File: src/rtl/led_pattern_pkg.sv
// Shared definitions for the LED pattern generator.
//   mode_e : pattern selection as carried on the mode / mode_active ports
//   dir_e  : sweep direction used by the SCAN and BREATHE generators
package led_pattern_pkg;

  typedef enum logic [1:0] {
    MODE_COUNT   = 2'd0,
    MODE_SCAN    = 2'd1,
    MODE_BREATHE = 2'd2,
    MODE_OFF     = 2'd3
  } mode_e;

  typedef enum logic {
    DIR_UP   = 1'b0,
    DIR_DOWN = 1'b1
  } dir_e;

endpackage

File: src/rtl/led_prescaler.sv
// Free-running prescaler that produces one pattern step every 2^WIDTH
// enabled cycles.
//   sysclock  : system clock, rising edge
//   sys_rst_n : asynchronous active-low reset (already release-synchronised)
//   enable    : count enable; low holds the count and suppresses step
//   step      : high on the enabled cycle where the count is all-ones
module led_prescaler #(
  parameter int unsigned WIDTH = 24
) (
  input  logic sysclock,
  input  logic sys_rst_n,
  input  logic enable,
  output logic step
);

  logic [WIDTH-1:0] count;

  always_ff @(posedge sysclock or negedge sys_rst_n) begin
    if (!sys_rst_n) begin
      count <= '0;
    end else if (enable) begin
      count <= count + WIDTH'(1);
    end
  end

  // Combinational so the pattern logic acts on the same edge the count wraps.
  assign step = enable && (count == '1);

endmodule

File: src/rtl/led_pattern_gen.sv
// LED pattern generator: COUNT, SCAN (bouncing dot), BREATHE (triangle PWM)
// and OFF patterns, stepped by a prescaler.
//   sysclock    : system clock, rising edge
//   sys_rst_n   : asynchronous active-low reset, released synchronously inside
//   mode        : requested pattern, sampled only on step cycles
//   pause       : freezes prescaler and pattern state (PWM keeps running)
//   leds        : registered LED drive, bit 0 = LED1
//   tick        : registered one-cycle pulse per pattern step
//   mode_active : pattern currently displayed
module led_pattern_gen
  import led_pattern_pkg::*;
#(
  parameter int unsigned NUM_LEDS   = 8,
  parameter int unsigned PRESCALE_W = 24,
  parameter int unsigned PWM_W      = 8
) (
  input  logic                sysclock,
  input  logic                sys_rst_n,
  input  logic [1:0]          mode,
  input  logic                pause,
  output logic [NUM_LEDS-1:0] leds,
  output logic                tick,
  output logic [1:0]          mode_active
);

  localparam int unsigned      POS_W   = (NUM_LEDS > 1) ? $clog2(NUM_LEDS) : 1;
  localparam logic [POS_W-1:0] POS_MAX = POS_W'(NUM_LEDS - 1);
  localparam logic [PWM_W-1:0] LVL_MAX = '1;

  // Async assert, two-flop synchronous release.
  logic [1:0] rst_sync;
  logic       rst_n;

  always_ff @(posedge sysclock or negedge sys_rst_n) begin
    if (!sys_rst_n) begin
      rst_sync <= '0;
    end else begin
      rst_sync <= {rst_sync[0], 1'b1};
    end
  end

  assign rst_n = rst_sync[1];

  logic step;

  led_prescaler #(
    .WIDTH(PRESCALE_W)
  ) u_prescaler (
    .sysclock (sysclock),
    .sys_rst_n(rst_n),
    .enable   (!pause),
    .step     (step)
  );

  mode_e               mode_req;
  mode_e               mode_cur;
  logic [NUM_LEDS-1:0] count;
  logic [POS_W-1:0]    pos;
  dir_e                scan_dir;
  logic [PWM_W-1:0]    level;
  dir_e                level_dir;
  logic [PWM_W-1:0]    pwm_cnt;
  logic [NUM_LEDS-1:0] scan_onehot;

  assign mode_req    = mode_e'(mode);
  assign mode_active = mode_cur;

  // Pattern state: a step either loads a new mode (and restarts it) or
  // advances the active mode; the two never happen on the same step.
  always_ff @(posedge sysclock or negedge rst_n) begin
    if (!rst_n) begin
      mode_cur  <= MODE_OFF;
      tick      <= 1'b0;
      count     <= '0;
      pos       <= '0;
      scan_dir  <= DIR_UP;
      level     <= '0;
      level_dir <= DIR_UP;
    end else begin
      tick <= step;
      if (step) begin
        if (mode_req != mode_cur) begin
          mode_cur <= mode_req;
          case (mode_req)
            MODE_COUNT: count <= '0;
            MODE_SCAN: begin
              pos      <= '0;
              scan_dir <= DIR_UP;
            end
            MODE_BREATHE: begin
              level     <= '0;
              level_dir <= DIR_UP;
            end
            default: ;
          endcase
        end else begin
          case (mode_cur)
            MODE_COUNT: count <= count + NUM_LEDS'(1);
            MODE_SCAN: begin
              // A single LED has nowhere to move.
              if (POS_MAX != '0) begin
                if (scan_dir == DIR_UP) begin
                  pos <= pos + POS_W'(1);
                  if (pos == POS_MAX - POS_W'(1)) scan_dir <= DIR_DOWN;
                end else begin
                  pos <= pos - POS_W'(1);
                  if (pos == POS_W'(1)) scan_dir <= DIR_UP;
                end
              end
            end
            MODE_BREATHE: begin
              if (level_dir == DIR_UP) begin
                level <= level + PWM_W'(1);
                if (level == LVL_MAX - PWM_W'(1)) level_dir <= DIR_DOWN;
              end else begin
                level <= level - PWM_W'(1);
                if (level == PWM_W'(1)) level_dir <= DIR_UP;
              end
            end
            default: ;
          endcase
        end
      end
    end
  end

  always_comb begin
    scan_onehot = '0;
    for (int unsigned i = 0; i < NUM_LEDS; i++) begin
      scan_onehot[i] = (pos == POS_W'(i));
    end
  end

  // Registered output mux; PWM runs every cycle so BREATHE keeps glowing
  // while paused.
  always_ff @(posedge sysclock or negedge rst_n) begin
    if (!rst_n) begin
      pwm_cnt <= '0;
      leds    <= '0;
    end else begin
      pwm_cnt <= pwm_cnt + PWM_W'(1);
      case (mode_cur)
        MODE_COUNT:   leds <= count;
        MODE_SCAN:    leds <= scan_onehot;
        MODE_BREATHE: leds <= {NUM_LEDS{pwm_cnt < level}};
        default:      leds <= '0;
      endcase
    end
  end

endmodule

File: config.mk
export PLATFORM = ihp-sg13g2
export DESIGN_NAME = led_pattern_gen
export DESIGN_NICKNAME = d
export VERILOG_FILES = /design/src/rtl/led_pattern_pkg.sv /design/src/rtl/led_prescaler.sv /design/src/rtl/led_pattern_gen.sv
export SDC_FILE = /design/constraint.sdc
export NUM_CORES = 1
export LEC_CHECK = 0
export BUFFER_PORTS_ARGS = -buffer_cell sg13g2_buf_2
export CAP_MARGIN = 25
export CORE_ASPECT_RATIO = 0.8
export CORE_MARGIN = 25
export CORE_UTILIZATION = 45
export CTS_CLUSTER_SIZE = 4
export DETAILED_ROUTE_END_ITERATION = 7
export HOLD_SLACK_MARGIN = 0.08
export SYNTH_ARGS = -nofsm -noshare
export SYNTH_HDL_FRONTEND = slang
export SYNTH_SLANG_ARGS = --single-unit
File: constraint.sdc
create_clock -name sysclock -period 1.78 [get_ports sysclock]
set_clock_uncertainty 0.15 [all_clocks]
set_input_delay 0 -clock sysclock [delete_from_list [all_inputs] [get_ports sysclock]]
set_output_delay 0 -clock sysclock [all_outputs]
set_load 0.03 [all_outputs]
# == Word-level counts from Yosys, hierarchy flattened ==
# Index checks and enable logic that the tools add are counted.
# word_totals
regBits,66
latch_bits,0
mem_bits_rw,0
romBits,0
in_bits,5
output_inout_bits,11
wordCells,73
n_memories,0
# op_classes
add_sub_neg,7
n_mul,0
div,0
order_cmp,1
n_eq_ne,18
n_shift,0
n_mux,24
bitwise,0
n_reduce_logical,12
# op_table
op,count
8-bit 2-to-1 mux,7
24-bit by 1-bit adder with 24-bit output (second input constant),1
8-bit by 1-bit adder with 8-bit output (second input constant),3
24-bit == test (second input constant),1
8-bit one-hot mux with 3 select lines,1
3-bit == test (second input constant),4
1-bit 2-to-1 mux,12
3-bit 2-to-1 mux,4
3-bit AND reduction,3
8-bit by 1-bit == test with 1-bit output (second input constant),1
8-bit == test (second input constant),1
8-bit less-than comparator,1
8-bit by 1-bit subtractor with 8-bit output (second input constant),1
3-bit by 2-bit == test with 1-bit output (second input constant),2
2-bit by 1-bit != test with 1-bit output (second input constant),3
2-bit nonzero test,3
2-bit by 1-bit == test with 1-bit output (second input constant),2
2-bit == test (second input constant),2
2-bit zero test,2
3-bit by 1-bit adder with 3-bit output (second input constant),1
3-bit by 1-bit == test with 1-bit output (second input constant),1
3-bit zero test,1
3-bit by 1-bit subtractor with 3-bit output (second input constant),1
2-bit != test,1
other kinds (3),3

# == Longest topological paths before layout ==
# Gate-level depths: netlist (run 1).
# depth
word_depth,5
mapped_depth,8
depth_no_buf,6

# == Modules after synthesis ==
# Synthesis (run 1) repeated with hierarchy kept, for this count alone.
# unflattened
cells_unflattened,353
hier_area_um2,6159.4
# by_module_without_submodules
module,instances,cells_each,area_each_um2,seq_area_each_um2
led_pattern_gen,1,267,4254.2,2057.5
led_prescaler,1,86,1905.1,1175.7

# == Least setup slack after synthesis (run 1) ==
# Ideal clock, no wire load.
# synth_path
kind,flip-flop to flip-flop
start,register u_prescaler.count[0]
end,register count[2]
setup_ps,128
arrival_time_ps,1179
t_required_ps,1502
path_slack_ps,323
stages_incl_launch_ff,9
path_buffers,2
period_less_slack_ps,1457
cell_sequence,dfrbpq_1 > nand3b_1 > nor4_1 > nand4_1 > buf_8 > nand2b_1 > or2_1 > buf_4 > o21ai_1
# synth_via
elab_chain_len,3
# synth_rtl
item,line_no,text
"start, declared",led_prescaler.sv:16,logic [WIDTH-1:0] count;
"start signal, assigned",led_prescaler.sv:22,count <= count + WIDTH'(1);
24-bit == test,led_prescaler.sv:27,assign step = enable && (count == '1);
1-bit logical AND,led_prescaler.sv:27,
3-bit AND reduction (no line),-,
"end signal, assigned",led_pattern_gen.sv:98,MODE_COUNT: count <= count + NUM_LEDS'(1);
"end, declared",led_pattern_gen.sv:57,logic [NUM_LEDS-1:0] count;
# Every way passes these cells.
# A chain may end at the register's enable or synchronous reset.

# == Worst setup path in the final report (run 1) ==
# layout_path
start,register u_prescaler.count[16]
end,register pos[2]
# layout_via
elab_chain_len,3
# layout_rtl
item,line_no,text
24-bit == test,led_prescaler.sv:27,
1-bit logical AND,led_prescaler.sv:27,
3-bit AND reduction (no line),-,
"end signal, assigned",led_pattern_gen.sv:103,pos <= pos + POS_W'(1);
"end signal, assigned",led_pattern_gen.sv:106,pos <= pos - POS_W'(1);
"end, declared",led_pattern_gen.sv:58,logic [POS_W-1:0] pos;
# Every way passes these cells.

==> results summary, run 1 <==
The final reports fail on fanout limit. In this run the power density over the cells is ~480 mW/mm^2. By startpoint and endpoint, the worst setup path is classified as register to register. The maximum fanout along the worst path came out at 8.

The total grt overflow came out at 0. The number of iterations in the first detailed-routing pass came out at 4. The internal portion of the total power is between 2 and 3 mW. The maximum level of the CTS H-tree is 4. The y dimension of the die came out at ~160 microns. The number of violations of the max-capacitance limit came out at 0. The switching power came out at 0.5399 mW. The number of slew-limit violations in the final report is 0.

The buffer depth of the longest clock path came out at 2. The mean cell area of the mapped netlist came out at 16.85 sq um. The largest net degree at the start of global routing is 17. The global placer's final weighted congestion came out at ~0.46. The number of global-route vias before repair is ~2900. The max-fanout violation count is 1.

The path class of the tightest hold or removal check is input pin to register. The post-route DRC violation count came out at 0. The tree is rooted in a buf_4.

The arrival time at the worst endpoint came out at between 1500 and 2000 ps. For this run, the total global-route usage over all layers was measured as 0.04979. The transition time of the tightest slew-check pin is about 350 ps. In the final layout, the share of cells above drive strength 1 is 0.09193.

The worst register-to-register path begins at u_prescaler.count[16]. The core area came out at 0.01333 sq mm. The routed length on Metal3 is ~4.3 mm. The delay contributed by the slowest stage of the critical path is 210 ps.

The final worst setup slack came out at 162.5 ps. The combinational share of power is 0.043. The net count of the finished layout is between 400 and 500. In this run the register-to-register setup slack is between 150 and 200 ps. The antenna diode count came out at 0. The final number of hold-violating endpoints is 0.

The part of the cycle the worst path needs is 0.9087. In this run the static leakage power is 428.1 nW. The count of cells in the finished layout, fillers not included, comes to 446. The filler cell count in the final layout came out at 743. The post-synthesis cell area is between 0.006 and 0.007 sq mm. Traced cell by cell, the critical path runs through nand3_1 -> nor3_1 -> nand4_1 -> buf_1 -> buf_1 -> nor4_1 -> nor3_1 -> o21ai_1. The sum of routed wire segments on Metal2 is 5.141 mm. The synthesis-to-finish area growth came out at 13.66%.

The number of failing setup endpoints in the final timing report is 0. The proportion of power drawn by flip-flops and latches came out at 0.626. Row generation in the floorplan step produced 27 rows. The count of buffers inserted at the top-level ports came out at 15. The slowest stage of the critical path belongs to the cell dfrbpq_1. The design received a total of 0 well taps at floorplan. The worst setup path is captured at a register. The worst pin sits at a relative slew slack of 0.8609.

The detailed-placement wirelength estimate is 7.053 mm. TritonCTS built the clock tree. The clock sink count came out at 66. Setup repair after global routing left no endpoint under its margin. Counting every instance in the synthesized netlist gives 369. The mean number of vias per cell came out at 6.043. The number of antenna violations at the first check in global routing came out at 0. The highest layer used for signal routing is Metal4.

From left edge to right edge, the die measures 181.4 microns. The most used flip-flop cell after synthesis is dfrbpq_1. The maximum vdd ir drop came out at approximately 4 mV.

The register area share after synthesis is 0.5201. The wire length of the first global-routing pass is 16.70 mm. Dividing the detail-routed wire length by the instance count gives roughly 22 microns.

The number of synthesized register bits is 66. In this run the worst setup path begins at u_prescaler.count[16]. The sum of negative setup slack is 0 ps. The distinct cell type count after synthesis is 35. The number of nets with antenna violations after routing is 0. The worst-case hold slack is around 92 ps. In this run the most critical hold path is launched from mode[1]. For this configuration, the core starts out at a cell density of 0.4665. The switching part of the total is 0.1585. The net count of the mapped netlist came out at ~370. The cell count after placement came out at roughly 400. The clock period minus final worst setup slack is 1618 ps. 16 I/O pins were placed.

The synthesis warning total came out at 1. The run finished, with violations left. After the first detailed-routing iteration, the DRC count stood at 228. The worst-skew pair later-pin latency came out at 330 ps. STA classifies the critical path startpoint as a register.

The worst-case setup slack after placement is about 85 ps. The number of CTS-inserted buffers came out at 17. The aggregate routed wire length is 9.620 mm. The clock-pin slew on the worst setup and hold paths came out at 30 ps. The via total after detailed routing is 2695.

The Metal4 wire length came out at 134 microns. The clock group share of total power came out at 0.331. Data on the critical path is required at its endpoint by about 1800 ps. The die covers between 0.02 and 0.03 sq mm. Static timing analysis puts the maximum clock frequency at 0.6182 GHz.
==> Yosys cell counts, types with 7 or more instances <==
| library cell | number | area, sq um |
|---|---|---|
| and2_1 | 7 | 63.50 |
| xor2_1 | 10 | 145.2 |
| inv_1 | 12 | 65.32 |
| a21oi_1 | 11 | 99.79 |
| nand3_1 | 17 | 154.2 |
| xnor2_1 | 23 | 333.8 |
| nand4_1 | 10 | 108.9 |
| nand2_1 | 41 | 297.6 |
| nor2_1 | 20 | 145.2 |
| dfrbpq_1 | 66 | 3233 |
| nor3_1 | 9 | 81.65 |
| nor4_1 | 8 | 87.09 |
| o21ai_1 | 47 | 426.4 |
| nor2b_1 | 15 | 136.1 |
| nand2b_1 | 17 | 154.2 |
| buf_1 | 10 | 72.58 |
| a21o_1 | 11 | 139.7 |
==> kinds of logic after synthesis <==
| group | share of synthesized area |
|---|---|
| buf+inv | 0.03882 |
| flops | 0.5201 |
| compound gates | 0.1129 |
| xor+xnor | 0.07706 |
| other cells | 0.001168 |
| mux | 0.002919 |
| simple gates | 0.2469 |
==> sequential cells by signal (all words and copies together), names as in the netlist, 2 cells and up <==
signal             cells
rst_sync               2
mode_active            2
leds                   8
pwm_cnt                8
u_prescaler.count     24
level                  8
count                  8
pos                    3
==> power by group through the flow <==
| stage | clock network [mW] | logic [mW] | registers (mW) |
|---|---|---|---|
| final | 1.13 | 0.146 | 2.13 |
| after global routing | 1.23 | 0.165 | 2.14 |
| after CTS | 1.15 | 0.140 | 2.13 |
| after detailed placement | 0 | 0.128 | 2.15 |
| after global placement | 0 | 0.127 | 2.15 |
| after floorplan | 0 | 0.0818 | 2.16 |
==> cells in the final DEF, fill, tap and decap left out, drive strengths merged, types with 16 or more instances in the layout <==
| master | count |
|---|---|
| nor2 | 20 |
| dfrbpq | 66 |
| nand2 | 42 |
| nand2b | 17 |
| nor2b | 16 |
| xnor2 | 23 |
| nand3 | 17 |
| buf | 72 |
| inv | 26 |
| o21ai | 47 |
==> per-stage QoR <==
stage | power (mW) | utilization | instance area (sq um)
2_1_floorplan | 2.242 | - | 6216
3_3_place_gp | 2.276 | 0.4818 | 6419
3_5_place_dp | 2.280 | 0.4818 | 6419
4_1_cts | 3.424 | 0.5255 | 7002
5_1_grt | 3.529 | 0.5302 | 7065
6_report | 3.406 | 0.5302 | 7065
==> routing by layer <==
metal | GRT usage | up-vias
Metal5 | 0 | -
Metal4 | 0 | 0
Metal3 | 0.08033 | 30
Metal2 | 0.1240 | 1200
Metal1 | - | 1465
==> timing repair <==
action | in CTS | in global routing
hold buffers | 7 | 0
setup buffers | 0 | 7
setup endpoints to repair | 0 | 5
endpoints found under the hold margin | 37 | 0
resized for setup | 0 | 1
==> cell type report <==
class / count / area [sq um] / share of cell area
flip-flops and latches: 66 / 3233 / 0.4576
repair buffers: 62 / 546.1 / 0.07730
inverters: 12 / 65.32 / 0.009245
tie cells: 1 / 7.258 / 0.001027
clock buffers: 17 / 391.9 / 0.05547
multi-input cells: 274 / 2745 / 0.3885
clock inverters: 14 / 76.20 / 0.01079
==> path summary, 6_finish.rpt <==
path / endpoint / cells after the start
min: mode_active[1] / 3
min in group asynchronous: count[0] / 1
max: pos[2] / 8
min reg2reg: u_prescaler.count[13] / 1
max reg2reg: pos[2] / 8
max in group asynchronous: u_prescaler.count[11] / 2
==> worst max-delay path: cells and delay by family, from the launching register on <==
kind / cells / cell delay [ps]
flops: 1 / 210
compound gates: 1 / 90
simple gates: 5 / 760
buf+inv: 2 / 290
(Power assumes the default switching activity.)
==> run 2: changes to the inputs <==
- PLACE_DENSITY: unset -> 0.6
==> results summary, run 2 (synthesis results as in run 1) <==
Outcome: finished with violations (unchanged). Violations in the final reports: fanout limit (unchanged). The register-to-register setup slack came out at 170 ps (was 160 ps). The count of buffers inserted at the top-level ports is 15 (unchanged). The number of design-rule violations left by the first detailed-router iteration came to 126 (was 228).

The clock-pin slew on the worst setup and hold paths is 30 ps (about the same). The maximum frequency from static timing analysis is 0.6200 GHz (was 0.6182 GHz). The number of slew-limit violations in the final report came out at 0 (unchanged). The register bank with the most flops is u_prescaler.count (unchanged).

The worst reg-to-reg path cell count came out at 7 (was 8). The wire length of the first global-routing pass came out at 16.52 mm (was 16.70 mm). The worst-skew pair later-pin latency is 340 ps (was 330 ps). The number of violations of the max-capacitance limit is 0 (unchanged).

The I/O pin count is 16 (unchanged). The endpoint class of the critical path is a register (unchanged). The maximum fanout along the worst path came out at 8 (unchanged). The start point of the critical path is u_prescaler.count[16] (unchanged). The critical path data required time was 1840 ps (was 1830 ps).

The sum of negative setup slack is 0 ps (unchanged). The endpoint of the lowest-slack register-to-register path was count[4] (was pos[2]). The aggregate routed wire length was 9.689 mm (was 9.620 mm). The endpoint of the most critical setup path was count[4] (was pos[2]). The global placer's final weighted congestion is 0.4512 (was 0.4554).

The number of failing setup endpoints in the final timing report is 0 (unchanged). The startpoint of the worst-slack reg-to-reg timing path was u_prescaler.count[16] (unchanged). The placement row count is 27 (unchanged).

The full die area came out at 0.02814 sq mm (unchanged). The number of iterations in the first detailed-routing pass was 4 (unchanged). The core area came out at 0.01333 sq mm (unchanged). The layout cell share with drive strength beyond 1 came out at 0.08864 (was 0.09193). The clock period minus final worst setup slack came to 1613 ps (was 1618 ps).

The die width came out at 181.4 microns (unchanged). The total global routing track utilization is 0.05038 (was 0.04979). Unrepaired setup endpoints after global routing: false (unchanged). The maximum vdd ir drop is 9.656 mV (was 4.041 mV). The worst-case hold slack is 96.91 ps (was 92.00 ps). The number of global-route vias before repair is 2766 (was 2858). The maximum level of the CTS H-tree came out at 4 (unchanged). Top library cells by usage in the layout, fill and taps aside: 66 x dfrbpq_1, 47 x o21ai_1, 41 x nand2_1 (unchanged).

The leakage power is 433.9 nW (was 428.1 nW). The clock root buffer is buf_4 (unchanged). The max-fanout violation count is 1 (unchanged). The total grt overflow was 0 (unchanged). The final worst setup slack came out at 167.1 ps (was 162.5 ps).

The part of the cycle the worst path needs was 0.9061 (was 0.9087). The worst-case setup slack after placement was 151.6 ps (was 85.21 ps). The clock tree from TritonCTS is done (unchanged). The number of CTS-inserted buffers came out at 17 (unchanged). The synthesis-to-finish area growth came out at 13.05% (was 13.66%). The final net count is 433 (was 439). The number of nets with antenna violations after routing is 0 (unchanged). The flip-flop count of the largest register after layout came to 24 (unchanged). The antenna diode count came out at 0 (unchanged).

The number of antenna violations at the first check in global routing came out at 0 (unchanged). The via total after detailed routing came out at 2694 (was 2695). The post-route DRC violation count was 0 (unchanged).

The worst slew margin relative to its limit came out at 0.8595 (was 0.8609). The y dimension of the die is 155.1 microns (unchanged). The class of the tightest hold or removal check is input pin to register (unchanged). The tap cell count came out at 0 (unchanged). The total power divided by cell area is 484.6 mW/mm^2 (was 482.0 mW/mm^2).

The buffer depth of the longest clock path came to 2 (unchanged). The final number of hold-violating endpoints was 0 (unchanged). The clock sink count came to 66 (unchanged). The sort of element at the start of the critical path is a register (unchanged). The detailed-placement wirelength estimate came to 7.080 mm (was 7.053 mm). The most common cell after layout, fill and taps aside is dfrbpq_1 (unchanged). The post-route standard cell area excluding fillers is 0.007027 sq mm (was 0.007065 sq mm). The start-to-end type of the worst setup path is register to register (unchanged). The detailed-route wire length per cell is 22.02 microns (was 21.57 microns). The starting density of the core came out at 0.4665 (unchanged). The mean number of vias per cell was 6.123 (was 6.043).

The largest net degree at the start of global routing came out at 17 (unchanged). The final core utilization came out at 0.5274 (was 0.5302). The transition time of the tightest slew-check pin was 352.4 ps (was 348.7 ps).

The area after detailed placement came out at 0.006410 sq mm (was 0.006419 sq mm). The arrival time at the worst endpoint is 1670 ps (about the same).
-- run 2: cell count changes in the layout (fill, tap and decap cells not counted), sizes merged --
cell and delta:
dlygate4sd3 +1, buf -7
-- run 2: final cells by class --
type / count / area [sq um]
fillers: 738 / 6298
flip-flops and latches: 66 / 3233
multi-input cells: 274 / 2745
repair buffers: 56 / 508.0
clock buffers: 17 / 391.9
clock inverters: 14 / 76.20
inverters: 12 / 65.32
tie cells: 1 / 7.258
-- run 2: timing repair --
item | CTS | global route
hold endpoints to repair | 37 | 0
hold buffers | 8 | 0
endpoints found under the setup margin | 0 | 10
setup buffers | 0 | 1
resized for setup | 0 | 1
-- run 2: worst max-delay path: stages, from the launching register on --
cell and delay (ps):
dfrbpq_1 210, nand3_1 220, nor3_1 150, nand4_1 140, buf_1 160, nand2b_1 150
or2_1 200, o21ai_1 110
-- run 2: worst min-delay path by stage --
stage                     startpoint                   end  slack [ps]  cells past startpoint
after global placement         pause  u_prescaler.count[0]           2                      2
final                        mode[1]        mode_active[1]         100                      3
after detailed placement       pause  u_prescaler.count[0]          20                      2
after CTS                    mode[1]        mode_active[1]          90                      3
after floorplan                pause  u_prescaler.count[0]         -70                      1
after global routing           pause  u_prescaler.count[1]          90                      4
-- run 2: report_power, final --
part / internal [mW] / total (mW) / switching (mW)
registers: 2.10 / 2.13 / 0.0387
clock network: 0.700 / 1.14 / 0.435
logic: 0.0659 / 0.135 / 0.0696
total: 2.86 / 3.41 / 0.543
-- run 2: layer usage --
layer	wire [microns]	vias to the layer above	global-route usage
Metal5	0	-	0
Metal4	123	0	0
Metal3	4500	24	0.08118
Metal2	5066	1220	0.1256
Metal1	-	1450	-
-- run 2: per-stage QoR --
step,cells,power (mW)
after floorplan,369,2.242
after global placement,400,2.275
after detailed placement,400,2.278
after CTS,439,3.433
after global routing,440,3.520
final,440,3.405
==> run 3: changes to the inputs <==
- SYNTH_HIERARCHICAL: unset -> 1
==> results summary, run 3 <==
The distinct cell type count after synthesis is 35 (unchanged). Most used standard cells in the synthesized netlist: 66 x dfrbpq_1, 32 x o21ai_1, 27 x xnor2_1 (was 66 x dfrbpq_1, 47 x o21ai_1, 41 x nand2_1). The buffer depth of the longest clock path came out at 2 (unchanged).

Top post-synthesis cells by area: dfrbpq_1 52%, xnor2_1 6.4%, o21ai_1 4.7% (was dfrbpq_1 52%, o21ai_1 6.9%, xnor2_1 5.4%). The synthesized instance count is 353 (was 369). The number of design-rule violations left by the first detailed-router iteration came out at 112 (was 126). The part of the cycle the worst path needs is 0.9520 (was 0.9061). The start-to-end type of the worst setup path is register to register (unchanged). The total chip power came to 3.362 mW (was 3.405 mW). The number of CTS-inserted buffers came to 17 (unchanged). The filler cell count in the final layout is 740 (was 738). The register-to-register setup slack is 90 ps (was 170 ps). The maximum frequency from static timing analysis is 0.5901 GHz (was 0.6200 GHz).

The number of stages on the worst hold path came out at 1 (was 3). The mean number of vias per cell came to 5.876 (was 6.123). The net count of the mapped netlist came to 358 (was 374). The clock period minus final worst setup slack came out at 1695 ps (was 1613 ps). The sort of element at the start of the critical path is a register (unchanged). Outcome: finished with violations (unchanged). The sum of routed wire segments on Metal2 is 4.743 mm (was 5.066 mm).

The number of failing setup endpoints in the final timing report is 0 (unchanged). The worst-skew pair later-pin latency came out at 330 ps (was 340 ps). The leakage power is 427.3 nW (was 433.9 nW). The routing usage on Metal4 came out at 0 (unchanged). The Metal4 wire length came out at 110 microns (was 123 microns). Violations in the final reports: fanout limit (unchanged). The final number of hold-violating endpoints came out at 0 (unchanged).

The largest net degree at the start of global routing came out at 17 (unchanged). The mean cell area of the mapped netlist was 17.45 sq um (was 16.85 sq um). The routing usage on Metal2 came out at 0.1095 (was 0.1256). The startpoint of the worst-slack reg-to-reg timing path is u_prescaler/count[17] (was u_prescaler.count[16]). The y dimension of the die came out at 154.6 microns (was 155.1 microns).

The worst slew margin relative to its limit came out at 0.8866 (was 0.8595). The endpoint of the lowest-slack register-to-register path is pos[2] (was count[4]). The total global routing track utilization came out at 0.04643 (was 0.05038). The core area is 0.01328 sq mm (was 0.01333 sq mm). The routed length on Metal3 came to 4.242 mm (was 4.500 mm).

The aggregate routed wire length is 9.097 mm (was 9.689 mm). The I/O pin count came to 16 (unchanged). The die width is 180.8 microns (was 181.4 microns). The via total after detailed routing is 2562 (was 2694).

The tap cell count came to 0 (unchanged). The area share of the largest cell type after synthesis came to 0.5249 (was 0.5201). The flip-flop count of the largest register after layout is 24 (unchanged). The critical path data required time is 1840 ps (about the same). The largest area contributor in the synthesized netlist is dfrbpq_1 (unchanged). The maximum fanout along the worst path is 4 (was 8).

The most common cell in the netlist is dfrbpq_1 (unchanged). The final net count came out at 429 (was 433). The global placer's final weighted congestion is 0.4722 (was 0.4512).

The Metal3 track demand over resource in global routing came out at 0.07958 (was 0.08118). The clock tree from TritonCTS is done (unchanged). The number of synthesized register bits is 66 (unchanged). The arrival time at the worst endpoint came out at 1760 ps (was 1670 ps). The detailed-placement wirelength estimate is 6.699 mm (was 7.080 mm).

The max-fanout violation count is 1 (unchanged). The synthesis-to-finish area growth is 14.37% (was 13.05%). The transition time of the tightest slew-check pin was 284.4 ps (was 352.4 ps).

The register bank with the most flops is u_prescaler/count (was u_prescaler.count). The launch point of the worst hold path is u_prescaler/count[23] (was mode[1]). The maximum level of the CTS H-tree came out at 4 (unchanged). The endpoint class of the critical path is a register (unchanged). The full die area came to 0.02796 sq mm (was 0.02814 sq mm). The number of global-route vias before repair is 2617 (was 2766). The count of buffers inserted at the top-level ports is 15 (unchanged). The total grt overflow is 0 (unchanged). The number of iterations in the first detailed-routing pass is 4 (unchanged). The register area share after synthesis is 0.5249 (was 0.5201). The flip-flop cell with the highest count after synthesis was dfrbpq_1 (unchanged).

The post-synthesis cell area came out at 0.006160 sq mm (was 0.006216 sq mm). The worst reg-to-reg path cell count is 10 (was 7). The total power divided by cell area came to 477.3 mW/mm^2 (was 484.6 mW/mm^2). The number of antenna violations at the first check in global routing is 0 (unchanged). The final core utilization came out at 0.5307 (was 0.5274). The detailed-route wire length per cell came out at 20.86 microns (was 22.02 microns). The number of violations of the max-capacitance limit is 0 (unchanged). The placement row count came to 27 (unchanged). Top library cells by usage in the layout, fill and taps aside: 66 x dfrbpq_1, 41 x buf_1, 36 x inv_1 (was 66 x dfrbpq_1, 47 x o21ai_1, 41 x nand2_1). The clock-pin slew on the worst setup and hold paths is 30 ps (about the same).

The maximum vdd ir drop is 3.794 mV (was 9.656 mV). The sum of negative setup slack came out at 0 ps (unchanged). The cell count after placement came to 389 (was 400). The antenna diode count is 0 (unchanged). The layout cell share with drive strength beyond 1 came out at 0.1032 (was 0.08864). Unrepaired setup endpoints after global routing: true (was false). The number of cells in the finished layout apart from fillers is 436 (was 440). The synthesis warning total came out at 4 (was 1). The most heavily used metal layer in global routing is Metal2 (unchanged). The starting density of the core is 0.4640 (was 0.4665). The post-route DRC violation count came to 0 (unchanged).

The wire length of the first global-routing pass came out at 15.26 mm (was 16.52 mm). The most common cell after layout, fill and taps aside is dfrbpq_1 (unchanged). The worst-case hold slack is 129.5 ps (was 96.91 ps). The number of slew-limit violations in the final report is 0 (unchanged). The clock sink count is 66 (unchanged). The worst min-delay path endpoint is u_prescaler/count[23] (was mode_active[1]). The number of nets with antenna violations after routing is 0 (unchanged).

The class of the tightest hold or removal check is register to register (was input pin to register). The clock root buffer was buf_4 (unchanged).
## run 3: per-layer routing
layer	up-vias	part of all wire
Metal1	1427	-
Metal2	1110	0.52
Metal3	25	0.47
Metal4	0	0.012
Metal5	-	0
## run 3: cell families (layout without fill, tap and decap cells)
kind of cell	count (synthesis)	after routing	synth area share
AOI/OAI and AO/OA	60	60	0.09447
DFF	66	66	0.5249
other	1	1	0.001178
buffers and inverters	38	121	0.05214
xor gates and xnor gates	38	38	0.08955
muxes	3	3	0.008837
and+or+nand+nor	147	147	0.2289
## run 3: per-stage QoR
stage | cell area [sq um] | setup WS, ps
floorplan | 6176 | 5.028
global placement | 6365 | 63.94
detailed placement | 6365 | 42.12
CTS | 6996 | 28.33
global route | 7045 | -5.756
finish | 7045 | 85.38
## run 3: repair_timing
item	CTS	global route
setup endpoints to repair	0	14
setup buffers	0	6
endpoints found under the hold margin	40	0
gates resized for setup	0	3
hold buffers	10	0
## run 3: worst max path at each step
stage                          start  cells after the start  endpoint
2_1_floorplan   u_prescaler/count[0]                     10  level[3]
3_3_place_gp   u_prescaler/count[17]                      9  level[3]
3_5_place_dp   u_prescaler/count[17]                      9  level[3]
4_1_cts        u_prescaler/count[17]                      9  level[3]
5_1_grt         u_prescaler/count[7]                      9    pos[2]
6_report       u_prescaler/count[17]                     10    pos[2]
## run 3: cell type report
type	count	area (sq um)	area share
clock buffers	17	391.9	0.05563
clock inverters	14	76.20	0.01082
inverters	22	119.8	0.01700
multi-input cells	248	2602	0.3693
flip-flops and latches	66	3233	0.4589
tie cells	1	7.258	0.001030
repair buffers	68	615.1	0.08730
## run 3: worst max-delay path, stage by stage, from the launching register on
cell and delay [ps]:
dfrbpq_1 200, and2_1 120, and3_1 140, and4_1 160, and4_2 190, nand3b_1 140
buf_2 120, nor4_1 110, a22oi_1 90, a21oi_1 80, a21o_1 80
## run 3: power by group
part	internal [mW]	switching, mW	total (mW)
sequential	2.09	0.0394	2.13
combinational	0.0588	0.0541	0.113
clock	0.700	0.421	1.12
